<file path="src/rtl/tomasulo_pkg.sv">
// Shared Tomasulo core definitions used by the reorder buffer slice.
// Contents:
//   - instruction type codes
//   - default ROB geometry
//   - the ROB entry record
//   - the occupancy state and its derivation from the entry count
package tomasulo_pkg;

  localparam int unsigned ROB_DEPTH  = 8;
  localparam int unsigned ROB_TAG_W  = 4;
  localparam int unsigned ROB_DATA_W = 32;
  localparam int unsigned ROB_REG_W  = 5;
  localparam int unsigned ROB_TYPE_W = 3;

  typedef enum logic [ROB_TYPE_W-1:0] {
    LOAD = 3'b001,
    ADD  = 3'b010,
    SUB  = 3'b011,
    MUL  = 3'b100,
    DIV  = 3'b101
  } instr_type_e;

  typedef struct packed {
    logic                  busy;
    logic                  done;
    logic [ROB_TYPE_W-1:0] itype;
    logic [ROB_REG_W-1:0]  rd;
    logic [ROB_DATA_W-1:0] value;
  } rob_entry_t;

  typedef enum logic [1:0] {
    OCC_EMPTY,
    OCC_PARTIAL,
    OCC_FULL
  } occ_state_e;

  function automatic occ_state_e occ_state(input int unsigned cnt, input int unsigned depth);
    if (cnt == 0)     return OCC_EMPTY;
    if (cnt >= depth) return OCC_FULL;
    return OCC_PARTIAL;
  endfunction

endpackage

</file>
<file path="src/rtl/rob_commit_if.sv">
// Decode / CDB / commit bundle of the reorder buffer.
// master: decode/issue + CDB side (drives allocation requests and broadcasts,
//         observes tags, occupancy and retirements).
// slave : the reorder buffer itself.
// Signals:
//   alloc_valid/alloc_ready/alloc_type/alloc_rd/alloc_tag - entry allocation
//   cdb_valid/cdb_tag/cdb_value                           - result broadcast
//   commit_valid/commit_tag/commit_rd/commit_value        - retire pulse
//   count                                                 - occupied entries
interface rob_commit_if
  import tomasulo_pkg::*;
#(
  parameter int unsigned TAG_W  = ROB_TAG_W,
  parameter int unsigned DATA_W = ROB_DATA_W,
  parameter int unsigned REG_W  = ROB_REG_W,
  parameter int unsigned TYPE_W = ROB_TYPE_W
);

  logic              alloc_valid;
  logic              alloc_ready;
  logic [TYPE_W-1:0] alloc_type;
  logic [REG_W-1:0]  alloc_rd;
  logic [TAG_W-1:0]  alloc_tag;
  logic              cdb_valid;
  logic [TAG_W-1:0]  cdb_tag;
  logic [DATA_W-1:0] cdb_value;
  logic              commit_valid;
  logic [TAG_W-1:0]  commit_tag;
  logic [REG_W-1:0]  commit_rd;
  logic [DATA_W-1:0] commit_value;
  logic [TAG_W-1:0]  count;

  modport master (
    output alloc_valid, alloc_type, alloc_rd, cdb_valid, cdb_tag, cdb_value,
    input  alloc_ready, alloc_tag, commit_valid, commit_tag, commit_rd, commit_value, count
  );

  modport slave (
    input  alloc_valid, alloc_type, alloc_rd, cdb_valid, cdb_tag, cdb_value,
    output alloc_ready, alloc_tag, commit_valid, commit_tag, commit_rd, commit_value, count
  );

endinterface

</file>
<file path="src/rtl/rob_slot.sv">
// One reorder buffer entry.
// Ports:
//   clk_i, rst_n           - clock, asynchronous active-low reset
//   alloc_i                - claim this slot (type/rd captured, value cleared)
//   alloc_type_i/alloc_rd_i - instruction type and destination register
//   cdb_valid_i/cdb_tag_i/cdb_value_i - result broadcast; captured only when
//                            the tag is SLOT_TAG and the slot is busy, not done
//   free_i                 - retire this slot
//   entry_o                - current entry contents
module rob_slot
  import tomasulo_pkg::*;
#(
  parameter int unsigned TAG_W    = ROB_TAG_W,
  parameter int unsigned SLOT_TAG = 1
) (
  input  logic                  clk_i,
  input  logic                  rst_n,
  input  logic                  alloc_i,
  input  logic [ROB_TYPE_W-1:0] alloc_type_i,
  input  logic [ROB_REG_W-1:0]  alloc_rd_i,
  input  logic                  cdb_valid_i,
  input  logic [TAG_W-1:0]      cdb_tag_i,
  input  logic [ROB_DATA_W-1:0] cdb_value_i,
  input  logic                  free_i,
  output rob_entry_t            entry_o
);

  rob_entry_t entry_q, entry_d;
  logic       wb_hit;

  assign wb_hit = cdb_valid_i && (cdb_tag_i == TAG_W'(SLOT_TAG)) &&
                  entry_q.busy && !entry_q.done;

  // free and alloc never target the same slot in one cycle (that would need
  // the buffer to be both full and empty); free wins so a bypassed result
  // arriving on the retiring edge does not leave a stale done bit behind.
  always_comb begin
    entry_d = entry_q;
    if (free_i) begin
      entry_d.busy = 1'b0;
      entry_d.done = 1'b0;
    end else if (alloc_i) begin
      entry_d.busy  = 1'b1;
      entry_d.done  = 1'b0;
      entry_d.itype = alloc_type_i;
      entry_d.rd    = alloc_rd_i;
      entry_d.value = '0;
    end else if (wb_hit) begin
      entry_d.done  = 1'b1;
      entry_d.value = cdb_value_i;
    end
  end

  always_ff @(posedge clk_i or negedge rst_n) begin
    if (!rst_n) entry_q <= '0;
    else        entry_q <= entry_d;
  end

  assign entry_o = entry_q;

endmodule

</file>
<file path="src/rtl/rob_commit.sv">
// Reorder buffer with in-order commit.
// Hands decode the tail tag, captures CDB results into entries and retires the
// head entry as a registered one-cycle commit pulse.
// Ports:
//   clk1  - clock
//   rst_n - asynchronous active-low reset; discards all entries
//   rob   - rob_commit_if.slave (allocation, CDB, commit, count)
// Build option: ROB_CDB_BYPASS_EN lets a CDB result aimed at a pending head
// retire on the same edge it is broadcast (1-cycle CDB-to-commit instead of 2).
module rob_commit
  import tomasulo_pkg::*;
#(
  parameter int unsigned DEPTH  = ROB_DEPTH,
  parameter int unsigned TAG_W  = ROB_TAG_W,
  parameter int unsigned DATA_W = ROB_DATA_W,
  parameter int unsigned REG_W  = ROB_REG_W,
  parameter int unsigned TYPE_W = ROB_TYPE_W
) (
  input logic         clk1,
  input logic         rst_n,
  rob_commit_if.slave rob
);

  localparam int unsigned PTR_W = $clog2(DEPTH);

  rob_entry_t        entry [DEPTH];
  logic [DEPTH-1:0]  alloc_vec;
  logic [DEPTH-1:0]  free_vec;

  logic [PTR_W-1:0]  head_q, head_d;
  logic [PTR_W-1:0]  tail_q, tail_d;
  logic [TAG_W-1:0]  count_q, count_d;
  occ_state_e        state_q, state_d;

  logic              commit_valid_q;
  logic [TAG_W-1:0]  commit_tag_q;
  logic [REG_W-1:0]  commit_rd_q;
  logic [DATA_W-1:0] commit_value_q;

  rob_entry_t        head_entry;
  logic [TAG_W-1:0]  head_tag;
  logic              head_ready;
  logic              do_alloc;
  logic              do_commit;
  logic [DATA_W-1:0] retire_value;
  logic [TYPE_W-1:0] head_type_unused;

  assign head_entry       = entry[head_q];
  assign head_tag         = TAG_W'(head_q) + TAG_W'(1);
  assign head_ready       = head_entry.busy && head_entry.done;
  assign head_type_unused = TYPE_W'(head_entry.itype);

  // Ready comes from registered occupancy only: a full buffer never accepts
  // an allocation on the edge that frees the head.
  assign do_alloc = rob.alloc_valid && (state_q != OCC_FULL);

`ifdef ROB_CDB_BYPASS_EN
  logic bypass_hit;
  assign bypass_hit   = rob.cdb_valid && (rob.cdb_tag == head_tag) &&
                        head_entry.busy && !head_entry.done;
  assign do_commit    = (state_q != OCC_EMPTY) && (head_ready || bypass_hit);
  assign retire_value = head_ready ? DATA_W'(head_entry.value) : rob.cdb_value;
`else
  assign do_commit    = (state_q != OCC_EMPTY) && head_ready;
  assign retire_value = DATA_W'(head_entry.value);
`endif

  for (genvar i = 0; i < DEPTH; i++) begin : g_slot
    assign alloc_vec[i] = do_alloc  && (tail_q == PTR_W'(i));
    assign free_vec[i]  = do_commit && (head_q == PTR_W'(i));

    rob_slot #(
      .TAG_W    (TAG_W),
      .SLOT_TAG (i + 1)
    ) u_slot (
      .clk_i        (clk1),
      .rst_n        (rst_n),
      .alloc_i      (alloc_vec[i]),
      .alloc_type_i (ROB_TYPE_W'(rob.alloc_type)),
      .alloc_rd_i   (ROB_REG_W'(rob.alloc_rd)),
      .cdb_valid_i  (rob.cdb_valid),
      .cdb_tag_i    (rob.cdb_tag),
      .cdb_value_i  (ROB_DATA_W'(rob.cdb_value)),
      .free_i       (free_vec[i]),
      .entry_o      (entry[i])
    );
  end

  always_comb begin
    head_d  = head_q;
    tail_d  = tail_q;
    count_d = count_q;
    if (do_alloc)  tail_d = tail_q + 1'b1;
    if (do_commit) head_d = head_q + 1'b1;
    case ({do_alloc, do_commit})
      2'b10:   count_d = count_q + 1'b1;
      2'b01:   count_d = count_q - 1'b1;
      default: count_d = count_q;
    endcase
    state_d = occ_state(32'(count_d), DEPTH);
  end

  always_ff @(posedge clk1 or negedge rst_n) begin
    if (!rst_n) begin
      head_q         <= '0;
      tail_q         <= '0;
      count_q        <= '0;
      state_q        <= OCC_EMPTY;
      commit_valid_q <= 1'b0;
      commit_tag_q   <= '0;
      commit_rd_q    <= '0;
      commit_value_q <= '0;
    end else begin
      head_q         <= head_d;
      tail_q         <= tail_d;
      count_q        <= count_d;
      state_q        <= state_d;
      commit_valid_q <= do_commit;
      if (do_commit) begin
        commit_tag_q   <= head_tag;
        commit_rd_q    <= REG_W'(head_entry.rd);
        commit_value_q <= retire_value;
      end
    end
  end

  assign rob.alloc_ready  = (state_q != OCC_FULL);
  assign rob.alloc_tag    = TAG_W'(tail_q) + TAG_W'(1);
  assign rob.count        = count_q;
  assign rob.commit_valid = commit_valid_q;
  assign rob.commit_tag   = commit_tag_q;
  assign rob.commit_rd    = commit_rd_q;
  assign rob.commit_value = commit_value_q;

endmodule

</file>
<file path="src/flat_wrapper.sv">
// flat-port wrapper written by rule: the top's interface ports become plain ports
module rob_commit_flat import tomasulo_pkg::*;
#(
  parameter int unsigned DEPTH  = ROB_DEPTH,
  parameter int unsigned TAG_W  = ROB_TAG_W,
  parameter int unsigned DATA_W = ROB_DATA_W,
  parameter int unsigned REG_W  = ROB_REG_W,
  parameter int unsigned TYPE_W = ROB_TYPE_W
)
  (clk1, rst_n, rob_alloc_valid, rob_alloc_type, rob_alloc_rd, rob_cdb_valid, rob_cdb_tag, rob_cdb_value, rob_alloc_ready, rob_alloc_tag, rob_commit_valid, rob_commit_tag, rob_commit_rd, rob_commit_value, rob_count);
  rob_commit_if #(.TAG_W(TAG_W), .DATA_W(DATA_W), .REG_W(REG_W), .TYPE_W(TYPE_W)) rob_i ();
  input logic clk1;
  input logic rst_n;
  input wire logic [$bits(rob_i.alloc_valid)-1:0] rob_alloc_valid;
  input wire logic [$bits(rob_i.alloc_type)-1:0] rob_alloc_type;
  input wire logic [$bits(rob_i.alloc_rd)-1:0] rob_alloc_rd;
  input wire logic [$bits(rob_i.cdb_valid)-1:0] rob_cdb_valid;
  input wire logic [$bits(rob_i.cdb_tag)-1:0] rob_cdb_tag;
  input wire logic [$bits(rob_i.cdb_value)-1:0] rob_cdb_value;
  output wire logic [$bits(rob_i.alloc_ready)-1:0] rob_alloc_ready;
  output wire logic [$bits(rob_i.alloc_tag)-1:0] rob_alloc_tag;
  output wire logic [$bits(rob_i.commit_valid)-1:0] rob_commit_valid;
  output wire logic [$bits(rob_i.commit_tag)-1:0] rob_commit_tag;
  output wire logic [$bits(rob_i.commit_rd)-1:0] rob_commit_rd;
  output wire logic [$bits(rob_i.commit_value)-1:0] rob_commit_value;
  output wire logic [$bits(rob_i.count)-1:0] rob_count;
  assign rob_i.alloc_valid = rob_alloc_valid;
  assign rob_i.alloc_type = rob_alloc_type;
  assign rob_i.alloc_rd = rob_alloc_rd;
  assign rob_i.cdb_valid = rob_cdb_valid;
  assign rob_i.cdb_tag = rob_cdb_tag;
  assign rob_i.cdb_value = rob_cdb_value;
  assign rob_alloc_ready = rob_i.alloc_ready;
  assign rob_alloc_tag = rob_i.alloc_tag;
  assign rob_commit_valid = rob_i.commit_valid;
  assign rob_commit_tag = rob_i.commit_tag;
  assign rob_commit_rd = rob_i.commit_rd;
  assign rob_commit_value = rob_i.commit_value;
  assign rob_count = rob_i.count;
  rob_commit #(.DEPTH(DEPTH), .TAG_W(TAG_W), .DATA_W(DATA_W), .REG_W(REG_W), .TYPE_W(TYPE_W)) u_core (.clk1(clk1), .rst_n(rst_n), .rob(rob_i));
endmodule
</file>
<file path="config.mk">
export PLATFORM = asap7
export DESIGN_NAME = rob_commit_flat
export DESIGN_NICKNAME = d
export VERILOG_FILES = /design/src/rtl/tomasulo_pkg.sv /design/src/rtl/rob_commit_if.sv /design/src/rtl/rob_slot.sv /design/src/rtl/rob_commit.sv /design/src/flat_wrapper.sv
export SDC_FILE = /design/constraint.sdc
export NUM_CORES = 1
export LEC_CHECK = 0
export BUFFER_PORTS_ARGS = -buffer_cell BUFx2_ASAP7_75t_R
export CORE_UTILIZATION = 50
export CORNER = BC
export CTS_CLUSTER_SIZE = 10
export DETAILED_ROUTE_END_ITERATION = 7
export PLACE_DENSITY_LB_ADDON = 0.3
export SYNTH_ARGS = -nofsm -noshare
export SYNTH_HDL_FRONTEND = slang
export SYNTH_HIERARCHICAL = 1
export SYNTH_MINIMUM_KEEP_SIZE = 0
export SYNTH_SLANG_ARGS = --single-unit
</file>
<file path="constraint.sdc">
# times in ps, capacitances in fF
create_clock -name clk1 -period 930 [get_ports clk1]
set_input_delay 186 -clock clk1 [delete_from_list [all_inputs] [get_ports clk1]]
set_output_delay 186 -clock clk1 [all_outputs]
set_load 2 [all_outputs]
</file>
==> flow_summary.ini, run 1 <==
[placed_design]
gp_congestion = 0.5600
dp_hpwl_um = 3412
placed_cells = 2254
place_ws_ps = 362.3
dpl-instance-area_um2 = 278.2
port_buffers = 95

[global_routing]
grt.busiest_layer = M2
grt_use_m2 = 0.2793
grtUsagem3 = 0.2485
grt_max_degree = 191
grt_pass1_vias = 16830
grt_pass1_wl_um = 9361
grt_use_total = 0.1196
overflow = 0
use_m4 = 0.02860

[clock_tree]
cts_setup_buffers = 0
numCtsBuffers = 42
ctsResizeCount = 0
cts_root_buf = BUFx8
cts_tree = built
clk_pin_slew_worst_paths_ps = 9
clk_latency_ps = 71
clockBufferDepth = 3
cts.sinks = 362
postCtsHoldBufs = 0
htree_levels = 2

[timing]
slew_violations = 0
min_period_over_period = 0.6333
relSlewSlack = 0.2088
clock.fmax_mhz = 1698
fin_setup_tns_ps = 0
setup_viol = 0
hold_viol_final = 0
skew_ps = 7.131
rsz0062_at_grt = false
holdWs_ps = 46.38
worstMarginPinSlew_ps = 253.2
fin_crit_ps = 589.0
setup_ws_ps = 341.0

[critical_path]
cp_top_family = simple AND/OR/NAND/NOR gates
slowest_stage = NAND2x1
crit_required_ps = 982
cpPeakStageDelay_ps = 102
cp.buffers_inverters = 3
cp_cell_sequence = INVx2, BUFx3, AOI211x1, OA33x2, OR3x1, NOR2x1, INVx1, NAND2x1, AO32x1
start_kind = flip-flop
crit_arrival_ps = 641
crit_type = flip-flop to flip-flop
critPathCaptureType = flip-flop
worstPathMaxFanout = 53

[routing]
drt_wl_total_um = 6229
drt_iter0_markers = 545
vias = 18970
via_per_inst = 8.242
firstDrtPassIters = 4
antenna_left = 0
wl_per_cell_um = 2.706
drcViolationCount = 0

[layout]
nNetsFinal = 2181
fillers = 2577
final_cells = 2302
syn_to_final_growth_pct = 11.79
insertedDiodeCount = 0
drive_above_1_share = 0.2427
final_area_um2 = 293.0

[logic_synthesis]
avgSynthCellArea_um2 = 0.1478
netlist_area_um2 = 262.1
yosys_warnings = 41
synth_cells = 1774

[power_and_ir_drop]
p_leak_uw = 0.1371
vdd_drop_max_uv = 2597
power_density_nw_per_um2 = 9743

[floorplanning]
dieArea_um2 = 619.8
start_util = 0.5060
coreArea_um2 = 518.1
ios = 99
fp-row-count = 84
fp.dieH_um = 24.90
die_w_um = 24.90

[job]
maxCapViolCount = 0

[worst_hold_path]
hold_path.class = flip-flop to flip-flop

[outcome]
outcome = finished clean
[report_power, final]
group          leakage [uW]  internal (uW)  switching, uW
registers            0.0382            881            100
clock network        0.0139            415            239
logic                0.0850            571            647
total                 0.137           1870            987
[state kept, by name, summed over array words and instances, names as in the netlist]
| name | flops |
|---|---|
| u_core/rob.commit_valid | 1 |
| u_core/rob.commit_value | 32 |
| u_core/head_q | 2 |
| u_core/rob.commit_tag | 2 |
| u_core/tail_q | 3 |
| u_core/rob.commit_rd | 5 |
| u_core/rob.count | 4 |
| u_core/g_slot.u_slot/entry_o | 312 |
| u_core/state_q | 1 |
[worst paths after layout]
kind | from | end | slack, ps | cells after the start
setup / recovery | u_core/head_q[0] | u_core/g_slot[7].u_slot/entry_o[5] | 341 | 9
hold / removal | u_core/g_slot[6].u_slot/entry_o[40] | u_core/g_slot[6].u_slot/entry_o[40] | 46 | 1
setup reg to reg | u_core/head_q[0] | u_core/g_slot[7].u_slot/entry_o[5] | 341 | 9
hold reg to reg | u_core/g_slot[6].u_slot/entry_o[40] | u_core/g_slot[6].u_slot/entry_o[40] | 46 | 1
max in group asynchronous | rst_n | u_core/rob.commit_value[26] | 576 | 4
min in group asynchronous | rst_n | u_core/g_slot[4].u_slot/entry_o[20] | 114 | 1
[layout by cell type, fill, tap and decap left out, types with 6 or more instances in the layout]
cell,n
AO22x2,90
BUFx3,8
TIEHIx1,362
OR5x1,8
BUFx8,6
NAND2x1,19
AND4x1,7
OR3x1,6
INVx1,395
OA21x2,11
AO21x1,192
DFFASRHQNx1,362
BUFx2,94
INVx2,6
XNOR2x2,8
AO222x2,74
AND2x2,159
AO32x1,160
BUFx16f,41
AO22x1,6
AOI211x1,8
AND3x1,38
OR4x1,8
NOR2x1,31
[routing by layer]
metal	vias up	routed length, um
M3	1757	3125
M6	0	2
M7	-	0
M1	6454	-
M4	193	882
M2	10570	2011
M5	5	207
[per-stage QoR]
stage | total power [uW] | utilization
after floorplan | 2054 | -
after global placement | 2175 | 0.5371
after detailed placement | 2194 | 0.5371
after CTS | 2848 | 0.5641
after global routing | 2937 | 0.5656
final | 2855 | 0.5656
[final cells by class]
| cell class | instances | area [um2] | area share |
|---|---|---|---|
| Clock buffer | 45 | 13.71 | 0.04677 |
| Tie cell | 362 | 15.83 | 0.05404 |
| Multi-Input combinational cell | 857 | 94.77 | 0.3234 |
| Inverter | 401 | 17.63 | 0.06016 |
| Sequential cell | 362 | 137.2 | 0.4683 |
| Clock inverter | 1 | 0.3208 | 0.001095 |
| Timing Repair Buffer | 106 | 8.631 | 0.02946 |
| Tap cell | 168 | 4.899 | 0.01672 |
[worst reg2reg max path, stage delays in order, from the launching register on]
cell,delay [ps]
DFFASRHQNx1,65
INVx2,65
BUFx3,62
AOI211x1,45
OA33x2,89
OR3x1,50
NOR2x1,19
INVx1,28
NAND2x1,103
AO32x1,45
No activity file was read; power rests on OpenSTA's default activity.
==> run 2: changes to the inputs <==
Clock period 930 ps to 545 ps, I/O delays scaled along.
==> flow_summary.ini, run 2 (synthesis gave the netlist of run 1 again) <==
[timing]
setup_viol = 0
skew_ps = 8.791
rsz0062_at_grt = false
relSlewSlack = -0.04345
clock.fmax_mhz = 2285
slew_violations = 78
min_period_over_period = 0.8028
fin_setup_tns_ps = 0
holdWs_ps = 33.94
hold_viol_final = 0
worstMarginPinSlew_ps = 333.9
fin_crit_ps = 437.5

[placed_design]
port_buffers = 95
gp_congestion = 0.5516
placed_cells = 2259
dp_hpwl_um = 3515

[layout]
syn_to_final_growth_pct = 11.52
final_cell_mix = 395 x INVx1, 362 x DFFASRHQNx1, 362 x TIEHIx1
largest_register_ffs = 312
final_cells = 2304
nNetsFinal = 2184
insertedDiodeCount = 0
drive_above_1_share = 0.2434
layout_commonest_cell = INVx1

[clock_tree]
clk_latency_ps = 73
postCtsHoldBufs = 0
numCtsBuffers = 42
clk_pin_slew_worst_paths_ps = 9
cts_tree = built
cts_setup_buffers = 0
cts_root_buf = BUFx8
ctsResizeCount = 0
htree_levels = 2
cts.sinks = 362
clockBufferDepth = 3

[outcome]
outcome = complete, but fails checks
violations = slew limit

[routing]
firstDrtPassIters = 4
drt_iter0_markers = 790
vias = 19050
antenna_left = 0
drcViolationCount = 0
via_per_inst = 8.270
drt_wl_total_um = 6344
wl_per_cell_um = 2.753

[critical_path]
crit_type = flip-flop to flip-flop
cpPeakStageDelay_ps = 102
start_kind = flip-flop
critPathCaptureType = flip-flop
worstPathMaxFanout = 43
slowest_stage = AND4x1
crit_required_ps = 597
crit_arrival_ps = 490
cp_cell_sequence = INVx2, AOI211x1, OA33x2, OR3x1, NOR2x1, INVx1, AND4x1, AO32x1
cp_top_family = simple AND/OR/NAND/NOR gates
cp.buffers_inverters = 2

[power_and_ir_drop]
p_seq_frac = 0.345
vdd_drop_max_uv = 5814
p_comb_frac = 0.430
clockPowerShare = 0.224
p_leak_uw = 0.1365
p_sw_frac = 0.3487
internal_power_uw = 3162
p_sw_uw = 1693
p_total_uw = 4854
power_density_nw_per_um2 = 16610

[global_routing]
grt_pass1_wl_um = 9568
grt_pass1_vias = 17220
grt_max_degree = 126
overflow = 0
grt_use_total = 0.1217

[floorplanning]
ios = 99
fp.dieH_um = 24.90
fp-row-count = 84
die_w_um = 24.90
coreArea_um2 = 518.1
dieArea_um2 = 619.8
start_util = 0.5060

[job]
maxCapViolCount = 0

[worst_hold_path]
hold_path.class = primary input to async pin
## run 2: final cells by class
| cell class | count | area (um2) |
|---|---|---|
| Timing Repair Buffer | 109 | 8.427 |
| Tie cell | 362 | 15.83 |
| Clock buffer | 43 | 13.06 |
| Fill cell | 2623 | 225.7 |
| Multi-Input combinational cell | 857 | 94.77 |
| Tap cell | 168 | 4.899 |
| Inverter | 401 | 17.63 |
| Clock inverter | 2 | 0.4666 |
| Sequential cell | 362 | 137.2 |
## run 2: layer usage
metal  global-route usage  wire (um)
M4                0.03054        920
M2                 0.2857       2042
M6                      0          0
M5                0.02474        187
M7                      0          0
M3                 0.2550       3193
## run 2: power groups by stage
stage | combinational (uW) | clock, uW | sequential, uW
after CTS | 2070 | 1090 | 1670
after detailed placement | 2060 | 0 | 1690
after global routing | 2170 | 1130 | 1690
after global placement | 2030 | 0 | 1690
final | 2090 | 1090 | 1680
after floorplan | 1840 | 0 | 1660
## run 2: worst paths after layout
| kind | startpoint | to | slack, ps | depth (start not counted) |
|---|---|---|---|---|
| max reg2reg | u_core/head_q[0] | u_core/g_slot[7].u_slot/entry_o[26] | 107 | 8 |
| max | u_core/head_q[0] | u_core/g_slot[7].u_slot/entry_o[26] | 107 | 8 |
| max in group asynchronous | rst_n | u_core/g_slot[0].u_slot/entry_o[5] | 377 | 2 |
| min | rst_n | u_core/rob.count[2] | 34 | 1 |
| min in group clk1 | u_core/g_slot[6].u_slot/entry_o[40] | u_core/g_slot[6].u_slot/entry_o[40] | 47 | 1 |
| min reg2reg | u_core/g_slot[6].u_slot/entry_o[40] | u_core/g_slot[6].u_slot/entry_o[40] | 47 | 1 |
## run 2: stage by stage
step	utilization	instance area [um2]	setup slack [ps]
after floorplan	-	277.6	228.1
after global placement	0.5381	278.8	133.0
after detailed placement	0.5381	278.8	127.6
after CTS	0.5643	292.3	120.8
after global routing	0.5643	292.3	103.5
final	0.5643	292.3	107.5
==> run 3: changes to the inputs <==
Settings changed: ABC_AREA set to 1.
Clock period 545 ps to 370 ps, I/O delays scaled along.
==> flow_summary.ini, run 3 <==
[logic_synthesis]
avgSynthCellArea_um2 = 0.1534
yosys_warnings = 41
synth_cells = 2319
netlist_area_um2 = 355.8

[clock_tree]
cts_root_buf = BUFx8
clockBufferDepth = 3
htree_levels = 2
numCtsBuffers = 42
cts_tree = built
clk_pin_slew_worst_paths_ps = 9
clk_latency_ps = 72
cts.sinks = 362
cts_setup_buffers = 0

[routing]
wl_per_cell_um = 2.823
drt_wl_total_um = 8386
drt_iter0_markers = 435
antenna_left = 0
drcViolationCount = 0
vias = 22850
via_per_inst = 7.690
firstDrtPassIters = 4

[timing]
hold_viol_final = 0
setup_viol = 0
skew_ps = 7.264
relSlewSlack = 0.1451
worstMarginPinSlew_ps = 273.6
fin_setup_tns_ps = 0
clock.fmax_mhz = 2857
fin_crit_ps = 350.0
slew_violations = 0
holdWs_ps = 5.908
min_period_over_period = 0.9459
rsz0062_at_grt = false

[critical_path]
crit_path_end = u_core/g_slot[7].u_slot/entry_o[35]
cp_cell_sequence = BUFx3, NAND2x1, INVx1, OAI21x1, NAND2x1, AOI21x1, NOR2x2, NAND2x1, NOR2x1, BUFx4, INVx2, AND2x2, INVx1, AO21x1
r2r-start = u_core/head_q[0]
r2r_end = u_core/g_slot[7].u_slot/entry_o[35]
slowest_stage = DFFASRHQNx1
crit_path_start = u_core/head_q[0]
r2r_slack_ps = 20
crit_type = flip-flop to flip-flop
worstPathMaxFanout = 34
rr_worst_depth = 14
crit_arrival_ps = 415
critPathCaptureType = flip-flop
crit_required_ps = 435
start_kind = flip-flop
cpPeakStageDelay_ps = 52
crit_top_cell = NAND2x1

[layout]
multi_input_area_um2 = 174.6
regArea_um2 = 137.2
final_area_um2 = 388.4
nNetsFinal = 2773
fillers = 3479
largest_register_ffs = 312
insertedDiodeCount = 0
syn_to_final_growth_pct = 9.155
final_cell_mix = 362 x DFFASRHQNx1, 362 x TIEHIx1, 268 x OAI21x1
drive_above_1_share = 0.2716

[global_routing]
grt_use_total = 0.1225
overflow = 0
grt_max_degree = 78
grt_pass1_wl_um = 12520
grt_pass1_vias = 20780

[placed_design]
gp_congestion = 0.5812
dp_hpwl_um = 5278
dpl-instance-area_um2 = 374.7
port_buffers = 95

[power_and_ir_drop]
p_total_uw = 2604
power_density_nw_per_um2 = 6704
vdd_drop_max_uv = 3804
p_leak_uw = 0.2197

[floorplanning]
ios = 99
fp.dieH_um = 28.68
start_util = 0.5051
die_w_um = 28.68
fp-row-count = 98
dieArea_um2 = 822.3
coreArea_um2 = 704.4

[job]
maxCapViolCount = 0

[outcome]
outcome = finished clean

[worst_hold_path]
hold_path.class = primary input to async pin
run 3: final cells by class:
type,instances,area share
well taps,246,0.01847
flip-flops and latches,362,0.3534
clock inverters,2,0.001201
tie cells,362,0.04077
inverters,414,0.06202
multi-input cells,1366,0.4497
clock buffers,43,0.03364
repair buffers,176,0.04088
run 3: how the worst min path moves through the flow:
stage                     slack (ps)                                  end  cells after the start
after floorplan                   42  u_core/g_slot[1].u_slot/entry_o[10]                      3
after global placement            43  u_core/g_slot[5].u_slot/entry_o[23]                      3
after detailed placement          44   u_core/g_slot[0].u_slot/entry_o[0]                      3
after CTS                          2   u_core/g_slot[5].u_slot/entry_o[2]                      1
after global routing               3   u_core/g_slot[5].u_slot/entry_o[2]                      1
final                              6   u_core/g_slot[5].u_slot/entry_o[2]                      1
run 3: routing by layer:
layer / global-route usage / routed length, um
M5: 0.01925 / 183
M2: 0.2782 / 2808
M7: 0 / 0
M3: 0.2690 / 4399
M4: 0.02830 / 994
M6: 0 / 0
run 3: what timing repair did:
item                                    4_1_cts  5_1_grt
endpoints found under the setup margin        0        1
resized for setup                             0        1
hold buffers                                  0        0
run 3: worst max-delay path, delay by kind of cell (launching register included):
kind	cells	cell delay, ps
AND/OR/NAND/NOR	6	101
flip-flops	1	52
AO/OA/AOI/OAI	3	49
buffers and inverters	5	130
run 3: stage by stage:
stage / std cells / utilization / setup slack, ps
3_5_place_dp: 2925 / 0.5319 / 19.76
3_3_place_gp: 2925 / 0.5319 / 24.20
5_1_grt: 2971 / 0.5513 / 5.090
4_1_cts: 2970 / 0.5511 / 16.76
6_report: 2971 / 0.5513 / 20.00
2_1_floorplan: 2672 / - / 80.99
run 3: power by group:
part           switching [uW]  leakage [uW]  internal, uW  total, uW
logic                     132         0.170          24.3        156
clock network             626        0.0134          1000       1630
registers                1.83        0.0362           818        820
